**src/rtl/decode_stage.sv**
```systemverilog
// decode_stage: registered instruction-field decoder with a valid/ready handshake.
// A 2-entry (output + skid) buffer lets fetch and execute stall independently
// while sustaining one instruction per cycle.
module decode_stage #(
  parameter int unsigned          INSTR_W      = 10,
  parameter int unsigned          OPC_W        = 4,
  parameter int unsigned          DATA_W       = 16,
  parameter int unsigned          SIGN_EXT     = 0,
  parameter logic [2**OPC_W-1:0]  ILLEGAL_MASK = '0
) (
  input  logic                Clock,
  input  logic                ResetN,
  input  logic                Flush,
  input  logic                InValid,
  output logic                InReady,
  input  logic [INSTR_W-1:0]  Instruction,
  output logic                OutValid,
  input  logic                OutReady,
  output logic [OPC_W-1:0]    Opcode,
  output logic [DATA_W-1:0]   FieldHi,
  output logic [DATA_W-1:0]   FieldMid,
  output logic [DATA_W-1:0]   FieldAll,
  output logic [DATA_W-1:0]   FieldLo,
  output logic                Bit1,
  output logic                Bit0,
  output logic                Illegal
);

  localparam int unsigned OPR_W = INSTR_W - OPC_W;

  // Handshake state
  logic                out_valid_q, out_valid_d;
  logic                skid_valid_q, skid_valid_d;
  logic                in_ready_q, in_ready_d;
  logic [INSTR_W-1:0]  skid_q;

  // Registered decoded outputs
  logic [OPC_W-1:0]    opcode_q;
  logic [DATA_W-1:0]   field_hi_q, field_mid_q, field_all_q, field_lo_q;
  logic                bit1_q, bit0_q, illegal_q;

  // Control and decode signals
  logic                accept, out_free, load_out, load_skid;
  logic [INSTR_W-1:0]  src;
  logic [OPR_W-1:0]    opr;
  logic                sign;
  logic [DATA_W-1:0]   dec_hi, dec_mid, dec_all, dec_lo;

  assign accept   = InValid & in_ready_q;
  assign out_free = ~out_valid_q | OutReady;

  // The skid entry is always older than the input, so it has priority.
  assign src = skid_valid_q ? skid_q : Instruction;

  // Split and extend the operand fields of the word about to be loaded.
  always_comb begin
    opr  = src[OPR_W-1:0];
    // All three operand fields share the operand MSB as their sign bit.
    sign = (SIGN_EXT != 0) && opr[OPR_W-1];
    dec_hi               = {DATA_W{sign}};
    dec_hi[OPR_W-3:0]    = opr[OPR_W-1:2];
    dec_mid              = {DATA_W{sign}};
    dec_mid[OPR_W-2:0]   = opr[OPR_W-1:1];
    dec_all              = {DATA_W{sign}};
    dec_all[OPR_W-1:0]   = opr;
    dec_lo               = '0;
    dec_lo[1:0]          = src[1:0];
  end

  // Next-state for the output/skid occupancy and the registered ready.
  always_comb begin
    out_valid_d  = out_valid_q;
    skid_valid_d = skid_valid_q;
    load_out     = 1'b0;
    load_skid    = 1'b0;
    if (Flush) begin
      out_valid_d  = 1'b0;
      skid_valid_d = 1'b0;
    end else if (out_free) begin
      load_out     = skid_valid_q | accept;
      out_valid_d  = skid_valid_q | accept;
      skid_valid_d = 1'b0;
    end else if (accept) begin
      load_skid    = 1'b1;
      skid_valid_d = 1'b1;
    end
    in_ready_d = ~skid_valid_d;
  end

  // State and data registers with synchronous active-low reset.
  always_ff @(posedge Clock) begin
    if (!ResetN) begin
      out_valid_q  <= 1'b0;
      skid_valid_q <= 1'b0;
      in_ready_q   <= 1'b1;
      skid_q       <= '0;
      opcode_q     <= '0;
      field_hi_q   <= '0;
      field_mid_q  <= '0;
      field_all_q  <= '0;
      field_lo_q   <= '0;
      bit1_q       <= 1'b0;
      bit0_q       <= 1'b0;
      illegal_q    <= 1'b0;
    end else begin
      out_valid_q  <= out_valid_d;
      skid_valid_q <= skid_valid_d;
      in_ready_q   <= in_ready_d;
      if (load_skid) begin
        skid_q <= Instruction;
      end
      if (load_out) begin
        opcode_q    <= src[INSTR_W-1:OPR_W];
        field_hi_q  <= dec_hi;
        field_mid_q <= dec_mid;
        field_all_q <= dec_all;
        field_lo_q  <= dec_lo;
        bit1_q      <= src[1];
        bit0_q      <= src[0];
        illegal_q   <= ILLEGAL_MASK[src[INSTR_W-1:OPR_W]];
      end
    end
  end

  assign InReady  = in_ready_q;
  assign OutValid = out_valid_q;
  assign Opcode   = opcode_q;
  assign FieldHi  = field_hi_q;
  assign FieldMid = field_mid_q;
  assign FieldAll = field_all_q;
  assign FieldLo  = field_lo_q;
  assign Bit1     = bit1_q;
  assign Bit0     = bit0_q;
  assign Illegal  = illegal_q;

endmodule

```
**config.mk**
```make
export PLATFORM = ihp-sg13g2
export DESIGN_NAME = decode_stage
export DESIGN_NICKNAME = d
export VERILOG_FILES = /design/src/rtl/decode_stage.sv
export SDC_FILE = /design/constraint.sdc
export NUM_CORES = 1
export LEC_CHECK = 0
export BUFFER_PORTS_ARGS = -buffer_cell sg13g2_buf_2
export CAP_MARGIN = 20
export CELL_PAD_IN_SITES_DETAIL_PLACEMENT = 1
export CELL_PAD_IN_SITES_GLOBAL_PLACEMENT = 2
export CORE_ASPECT_RATIO = 1.2
export CORE_MARGIN = 24
export CORE_UTILIZATION = 28
export CTS_CLUSTER_DIAMETER = 200
export DETAILED_ROUTE_END_ITERATION = 8
export PLACE_DENSITY_LB_ADDON = 0.1
export SYNTH_ARGS = -nofsm -noshare
export SYNTH_HDL_FRONTEND = slang
export SYNTH_SLANG_ARGS = --single-unit
```
**constraint.sdc**
```tcl
create_clock -name Clock -period 0.97 [get_ports Clock]
set_input_delay 0.097 -clock Clock [delete_from_list [all_inputs] [get_ports Clock]]
set_output_delay 0.097 -clock Clock [all_outputs]
set_load 0.02 [all_outputs]
```
==> run summary, run 1 <==
Post-Layout Cell Count: 234
Die Wd: 138 um
RePlAce Congestion: 0.555
pwr dens: 626 mW/mm2
Metal4 WL post-DR: 0 um
power share of the sequential group: 0.651
hold slack: 118 ps
synthesized flop and latch total: 23
DRT Wirelength: 6.06 mm
Final Max Slew Viols: 0
gr usage total: 0.0391
cell count after synthesis: 174
diode count: 0
per-cell routed wire length: 25.9 um
die area: 0.0214 mm2
CTS Buf Count: 5
worst skew pair latency: 200 ps
Max Cap Viol: 0
Critical Path Source Type: register
Mean Syn Cell Area: 15.5 um2
CP max FO: 5
initial core utilization: 0.296
worst path cell trace: buf_1 > mux2_1 > and2_1 > mux2_1
row cnt: 27
clock network fraction of total power: 0.207
complex-gate fraction of the synthesized area: 0.00874
Cell Area, Synth: 0.00270 mm2
Setup crit end: Opcode[3]
vias in the first global route: 1134
Final Hold Viols: 0
layout cell share with drive strength beyond 1: 0.235
share of the synthesized area in the top cell type: 0.418
clk sinks: 23
worst hold path type: in -> reg
# Post-CTS Setup Buffers: 0
CP required: 1050 ps
worst slew pin tran: 164 ps
Final ANT Viol Nets: 0
Max stage delay on crit path: 210 ps
Leak: 360 nW
Setup violations, final: 0
Metal3 Routed Length: 2.72 mm
setup_tns: 0 ps
CTS H-tree lvls: 2
Tcrit/Tclk final: 0.910
largest family of logic cells by synthesized area: buffers and inverters
post-synthesis xor/xnor area fraction: 0
DRC errors left: 0
1st-iter DRT viols: 22
Synth area leader: dfrbpq_1
max-fanout violation count: 0
Worst Setup End Kind: register
Clock Skews: 2.26 ps
gr ovfl total: 0
R2R cell count: 4
slowest stage cell, crit path: dfrbpq_1
top post-synthesis cells by area: dfrbpq_1 42%, mux2_1 20%, buf_1 17%, and2_1 13%, buf_8 1.7%
kind of critical path: reg -> reg
clk slew on worst S/H paths: 50 ps
mux contribution to synthesized area: 0.202
Period minus WS final: 883 ps
first-pass GRT wire length: 8.72 mm
Clock Tree Root: buf_4
mean number of vias per cell: 4.17
number of well taps: 0
DP HPWL: 5.19 mm
CTS Buffer Depth: 2
antenna violations before repair: 0
largest net degree at the start of global routing: 9
Top Ports: 88
Cell Area, Placed: 0.00314 mm2
uppermost layer routed: Metal3
fillcell total: 681
outcome: complete, no violations
maximum VDD drop: 0.00331 V
Critical Path Start: skid_valid_q
R2R Setup Slk: 90 ps
Metal2 WL: 3.34 mm
Final nets: 250
internal power: 1.60 mW
Core Area: 0.00911 mm2
Synth cell types: 18
Port Buffers: 39
Psw: 0.418 mW
DR pass1 iterations: 2
Ys Warns: 1
Via Count: 975
CP dominant cell by count: mux2_1
RSZ-0062 raised after global routing: false
switch share: 0.207
max_slew headroom: 0.935
TritonCTS clock tree: built
f_max: 1130 MHz
dpl cells: 228
post-synthesis simple-gate area fraction: 0.163
Logic pwr share: 0.142
worst reg2reg endpoint: Opcode[3]
P&R area growth vs syn: 19.6%
sequential area share after synthesis: 0.418
crit path DAT: 970 ps
cell area after layout: 0.00323 mm2
Die Ht: 156 um
reg2reg start: skid_valid_q
power after layout: 2.02 mW
==> Yosys cell counts (all sizes together) <==
cell	number
buf	69
a21oi	2
tiehi	1
tielo	1
nor3	1
nor2b	1
or3	2
inv	1
dfrbpq	23
and2	40
mux2	30
nand2	1
nand2b	2
==> worst min-delay path by stage <==
stage / start / endpoint / slack (ps) / cells after the start
2_1_floorplan: Flush / OutValid / 220 / 2
3_3_place_gp: Flush / OutValid / 320 / 3
3_5_place_dp: Flush / OutValid / 330 / 3
4_1_cts: Flush / OutValid / 110 / 3
5_1_grt: Flush / OutValid / 110 / 3
6_report: Flush / OutValid / 120 / 3
==> what timing repair did <==
| item | 4_1_cts | 5_1_grt |
|---|---|---|
| hold buffers | 0 | 0 |
| setup endpoints to repair | 0 | 9 |
| gates resized for setup | 0 | 2 |
==> sequential cells by signal, indices dropped and copies added, names as in the netlist <==
signal	flops
skid_q	10
FieldHi	4
Opcode	4
FieldAll	1
FieldMid	1
InReady	1
OutValid	1
skid_valid_q	1
==> through the flow <==
step                      worst slack (ps)   util
after global placement                99.2  0.345
after global routing                  19.3  0.354
after floorplan                        145      -
final                                 87.2  0.354
after CTS                             46.1  0.354
after detailed placement              65.9  0.345
==> worst max-delay path, delay by kind of cell, from the launching register on <==
family | cells | cell delay (ps)
muxes | 2 | 310
DFF | 1 | 210
buffers and inverters | 1 | 180
and+or+nand+nor | 1 | 80
==> layer usage <==
layer | up-vias | track usage
Metal5 | - | 0
Metal4 | 0 | 0
Metal3 | 0 | 0.0603
Metal2 | 417 | 0.101
Metal1 | 558 | -
==> power by group through the flow <==
| stage | clock (mW) | sequential, mW | combinational (mW) |
|---|---|---|---|
| finish | 0.417 | 1.32 | 0.287 |
| global route | 0.476 | 1.32 | 0.319 |
| CTS | 0.437 | 1.32 | 0.280 |
| detailed placement | 0 | 1.33 | 0.279 |
| global placement | 0 | 1.33 | 0.277 |
| floorplan | 0 | 1.34 | 0.232 |
==> cells by family (layout without fill, tap and decap cells) <==
group / Yosys count / in the layout
compound gates: 2 / 2
buf+inv: 70 / 61
flops: 23 / 23
mux: 30 / 30
other cells: 2 / 71
simple gates: 47 / 47
==> final cells by class <==
| class | count | area (um2) | area share |
|---|---|---|---|
| clock inverters | 1 | 5.44 | 0.00169 |
| repair buffers | 54 | 492 | 0.152 |
| clock buffers | 5 | 72.6 | 0.0225 |
| multi-input cells | 79 | 1010 | 0.313 |
| tie cells | 71 | 515 | 0.160 |
| inverters | 1 | 5.44 | 0.00169 |
| flip-flops and latches | 23 | 1130 | 0.349 |
==> placed cells by master, fill, tap and decap left out, drive strengths merged <==
master	instances
nor2b	1
dfrbpq	23
tiehi	23
and2	40
nor3	1
a21oi	2
tielo	48
mux2	30
inv	2
buf	59
nand2b	2
nand2	1
or3	2
(Power assumes the default switching activity.)
==> inputs of run 2 (changes only) <==
--- a/config.mk
+++ b/config.mk
@@ -15,6 +15,7 @@
 export CTS_CLUSTER_DIAMETER = 200
 export DETAILED_ROUTE_END_ITERATION = 8
 export PLACE_DENSITY_LB_ADDON = 0.1
+export REMOVE_ABC_BUFFERS = 1
 export SYNTH_ARGS = -nofsm -noshare
 export SYNTH_HDL_FRONTEND = slang
 export SYNTH_SLANG_ARGS = --single-unit
==> run summary, run 2 (synthesis gave the netlist of run 1 again) <==
clk sinks: 23 (unchanged)
diode count: 0 (unchanged)
worst slew pin tran: 135 ps (-29.0 ps)
dpl cells: 227 (-0.44%)
clk slew on worst S/H paths: 50 ps (about the same)
die area: 0.0214 mm2 (unchanged)
CTS H-tree lvls: 2 (unchanged)
max reg flops: 10 (unchanged)
max_slew headroom: 0.946 (+0.0116)
1st-iter DRT viols: 19 (-14%)
pwr dens: 628 mW/mm2 (+0.36%)
reg2reg start: skid_valid_q
Worst Setup End Kind: register
max-fanout violation count: 0 (unchanged)
Final nets: 249 (-0.40%)
CTS Buf Count: 5 (unchanged)
# Post-CTS Setup Buffers: 0 (unchanged)
DP HPWL: 5.28 mm (+1.9%)
Clock Tree Root: buf_4
Clock Skews: 3.23 ps (+0.971 ps)
worst hold path type: in -> reg
CTS Hold Bufs: 0 (unchanged)
fin worst setup slack: 92.1 ps (+4.89 ps)
kind of critical path: reg -> reg
DRC errors left: 0 (unchanged)
R2R Setup Slk: 90 ps (about the same)
P&R area growth vs syn: 18.6%
gr ovfl total: 0 (unchanged)
cell area after layout: 0.00320 mm2 (-0.84%)
layout cell share with drive strength beyond 1: 0.223 (-0.0119)
Reg with most FFs: skid_q
DRT Wirelength: 6.11 mm (+0.76%)
initial core utilization: 0.296 (unchanged)
Leak: 364 nW (+0.98%)
hold path depth: 3 (unchanged)
maximum VDD drop: 0.00486 V (+47%)
Final Hold Viols: 0 (unchanged)
Die Wd: 138 um (unchanged)
largest net degree at the start of global routing: 9 (unchanged)
most common cell after layout, fill and taps aside: tielo
TritonCTS clock tree: built
Top Ports: 88 (unchanged)
gr usage total: 0.0395 (+0.000421)
crit path DAT: 950 ps (-20 ps)
f_max: 1140 MHz (+0.56%)
CTS Buffer Depth: 2 (unchanged)
dpl ws: 82.5 ps (+16.6 ps)
worst reg2reg endpoint: FieldHi[2]
hold path endpoint: OutValid
CP required: 1050 ps (about the same)
Setup violations, final: 0 (unchanged)
per-cell routed wire length: 26.2 um (+1.2%)
Max Cap Viol: 0 (unchanged)
Post-Layout Cell Count: 233 (-0.43%)
first-pass GRT wire length: 8.86 mm (+1.6%)
RePlAce Congestion: 0.549 (-1.0%)
Core Area: 0.00911 mm2 (unchanged)
fillcell total: 672 (-1.3%)
outcome: complete, no violations
RSZ-0062 raised after global routing: false
Cell Area, Placed: 0.00312 mm2 (-0.75%)
power after layout: 2.01 mW (-0.48%)
vias in the first global route: 1156 (+1.9%)
CTS resizes: 0 (unchanged)
CP max FO: 6 (+1)
Final Max Slew Viols: 0 (unchanged)
Tcrit/Tclk final: 0.905 (-0.00504)
worst skew pair latency: 190 ps (about the same)
mean number of vias per cell: 4.31 (+3.5%)
Via Count: 1005 (+3.1%)
most frequent cells in the layout: 48 x tielo, 44 x buf_2, 40 x and2_1
DR pass1 iterations: 2 (unchanged)
setup_tns: 0 ps (unchanged)
row cnt: 27 (unchanged)
Critical Path Source Type: register
Die Ht: 156 um (unchanged)
Final ANT Viol Nets: 0 (unchanged)
antenna violations before repair: 0 (unchanged)
Port Buffers: 39 (unchanged)
Period minus WS final: 878 ps (-4.89 ps)
worst hold start: Flush
R2R cell count: 4 (unchanged)
number of well taps: 0 (unchanged)
==> run 2: metrics by stage <==
stage,util,hold WS [ps]
finish,0.351,122
global route,0.351,114
CTS,0.351,113
detailed placement,0.342,320
global placement,0.342,323
floorplan,-,193
==> run 2: how the worst max path moves through the flow <==
stage	startpoint	endpoint	slack, ps
finish	skid_valid_q	FieldHi[2]	90
global route	skid_valid_q	Opcode[0]	7
detailed placement	skid_valid_q	FieldHi[2]	80
CTS	skid_valid_q	FieldHi[2]	60
floorplan	OutValid	skid_q[0]	-5
global placement	OutValid	skid_q[1]	110
==> run 2: layout make-up <==
type                            count  area [um2]  share of cell area
Multi-Input combinational cell     79        1010               0.315
Tie cell                           71         515               0.161
Inverter                            1        5.44             0.00170
Clock buffer                        5        72.6              0.0227
Clock inverter                      1        5.44             0.00170
Sequential cell                    23        1130               0.352
Timing Repair Buffer               53         464               0.145
==> run 2: routing by layer <==
layer | share of wire | vias to the layer above | wire [um] | track usage
Metal1 | - | 561 | - | -
Metal2 | 0.49 | 444 | 3000 | 0.0879
Metal3 | 0.51 | 0 | 3110 | 0.0718
Metal4 | 0 | 0 | 0 | 0
Metal5 | 0 | - | 0 | 0
==> run 2: where the power goes <==
part           switching, mW  internal [mW]  total [mW]
combinational          0.186         0.0980       0.284
sequential            0.0116           1.31        1.32
clock                  0.215          0.193       0.409
total                  0.413           1.60        2.01
==> run 2: worst max-delay path, stage by stage, from the launching register on <==
cell      delay (ps)
dfrbpq_1         250
a21oi_2           60
or3_1            160
buf_2            140
mux2_1           150
==> inputs of run 3 (changes only) <==
--- a/config.mk
+++ b/config.mk
@@ -16,6 +16,7 @@
 export DETAILED_ROUTE_END_ITERATION = 8
 export PLACE_DENSITY_LB_ADDON = 0.1
 export REMOVE_ABC_BUFFERS = 1
+export SETUP_SLACK_MARGIN = 0.3
 export SYNTH_ARGS = -nofsm -noshare
 export SYNTH_HDL_FRONTEND = slang
 export SYNTH_SLANG_ARGS = --single-unit
==> run summary, run 3 (synthesis gave the netlist of run 1 again) <==
Leak: 355 nW (-2.4%)
worst hold path type: in -> reg
clk sinks: 23 (unchanged)
fillcell total: 667 (-0.74%)
Via Count: 1033 (+2.8%)
TritonCTS clock tree: built
Critical Path Source Type: register
Die Ht: 156 um (unchanged)
Worst Path Buf+Inv: 4 (+3)
kind of critical path: reg -> reg
Reg with most FFs: skid_q
CTS Buf Count: 5 (unchanged)
slowest stage cell, crit path: dfrbpq_2
per-cell routed wire length: 26.2 um (+0.11%)
Setup violations, final: 0 (unchanged)
RSZ-0062 raised after global routing: true
max reg flops: 10 (unchanged)
DRC errors left: 0 (unchanged)
first-pass GRT wire length: 9.02 mm (+1.9%)
die area: 0.0214 mm2 (unchanged)
1st-iter DRT viols: 21 (+2)
DRT Wirelength: 6.33 mm (+3.6%)
CTS Hold Bufs: 0 (unchanged)
delay-heaviest family, CP: simple AND/OR/NAND/NOR gates
clk slew on worst S/H paths: 50 ps (about the same)
Register Area: 0.00114 mm2 (+0.80%)
gr usage total: 0.0402 (+0.000701)
Final Hold Viols: 0 (unchanged)
pwr dens: 602 mW/mm2 (-4.3%)
diode count: 0 (unchanged)
f_max: 1180 MHz (+3.7%)
gr ovfl total: 0 (unchanged)
CP dominant cell by count: buf_1
RePlAce Congestion: 0.549 (unchanged)
Core Area: 0.00911 mm2 (unchanged)
largest net degree at the start of global routing: 9 (unchanged)
CP required: 1050 ps (about the same)
number of well taps: 0 (unchanged)
initial core utilization: 0.296 (unchanged)
Top Ports: 88 (unchanged)
Final Max Slew Viols: 0 (unchanged)
P&R area growth vs syn: 25.4%
Max stage delay on crit path: 200 ps (-50 ps)
DP HPWL: 5.28 mm (unchanged)
dpl ws: 82.5 ps (unchanged)
most common cell after layout, fill and taps aside: tielo
vias in the first global route: 1181 (+2.2%)
Period minus WS final: 847 ps (-31.2 ps)
Die Wd: 138 um (unchanged)
CTS H-tree lvls: 2 (unchanged)
mean number of vias per cell: 4.29 (-0.63%)
max-fanout violation count: 0 (unchanged)
Clock Tree Root: buf_4
Final Core Density: 0.371 (+0.0201)
CP max FO: 3 (-3)
Clock Skews: 2.94 ps (-0.290 ps)
Max Cap Viol: 0 (unchanged)
Tcrit/Tclk final: 0.873 (-0.0322)
worst path cell trace: nand2b_1 > buf_1 > buf_1 > buf_2 > or3_2 > inv_1
crit path DAT: 930 ps (-20 ps)
most frequent cells in the layout: 48 x tielo, 43 x buf_2, 40 x and2_1
fin worst setup slack: 123 ps (+31.2 ps)
antenna violations before repair: 0 (unchanged)
layout cell share with drive strength beyond 1: 0.274 (+0.0507)
DR pass1 iterations: 2 (unchanged)
Final ANT Viol Nets: 0 (unchanged)
CTS Buffer Depth: 2 (unchanged)
outcome: complete, no violations
worst skew pair latency: 190 ps (about the same)
maximum VDD drop: 0.00486 V (about the same)
max_slew headroom: 0.946 (about the same)
multi-input combinational cell area: 0.00102 mm2 (+1.3%)
Port Buffers: 39 (unchanged)
Worst Setup End Kind: register
row cnt: 27 (unchanged)
worst slew pin tran: 135 ps (+0.372 ps)
Final nets: 257 (+3.2%)
run 3: path summary, 6_finish.rpt:
kind                              startpoint            to  slack [ps]  depth (start not counted)
worst max register to register      OutValid  skid_valid_q         120                          6
worst min-delay path                   Flush      OutValid         130                          3
worst min register to register  skid_valid_q      OutValid         350                          2
worst max-delay path                OutValid  skid_valid_q         120                          6
run 3: what timing repair did:
item,4_1_cts,5_1_grt
setup endpoints to repair,20,35
gates resized for setup,11,12
endpoints found under the hold margin,0,0
setup buffers,6,2
pin swaps,3,1
run 3: report_power, final:
group / switching [mW] / internal (mW)
Clock: 0.214 / 0.193
Combinational: 0.191 / 0.116
Sequential: 0.0120 / 1.31
run 3: routing by layer:
| metal | global-route usage | vias to the layer above | routed length, um |
|---|---|---|---|
| Metal5 | 0 | - | 0 |
| Metal4 | 0 | 0 | 0 |
| Metal3 | 0.0722 | 0 | 3140 |
| Metal2 | 0.0908 | 457 | 3190 |
| Metal1 | - | 576 | - |
run 3: layout make-up:
class | instances | area share
Clock buffer | 5 | 0.0215
Clock inverter | 1 | 0.00161
Timing Repair Buffer | 61 | 0.185
Multi-Input combinational cell | 79 | 0.302
Tie cell | 71 | 0.152
Inverter | 1 | 0.00161
Sequential cell | 23 | 0.336
run 3: worst register-to-register path, stage delays in order, from the launching register on:
cell and delay, ps:
dfrbpq_2 200, nand2b_1 100, buf_1 90, buf_1 70, buf_2 80, or3_2 170, inv_1 40
run 3: per-stage QoR:
stage	hold slack (ps)	cells	setup TNS, ps	total power, mW	cell area, um2
4_1_cts	113	239	0	2.03	3300
5_1_grt	125	241	0	2.12	3380
6_report	130	241	0	2.03	3380
3_3_place_gp	323	226	0	1.61	3110
3_5_place_dp	320	227	0	1.61	3120
2_1_floorplan	193	174	-49.0	1.51	2660
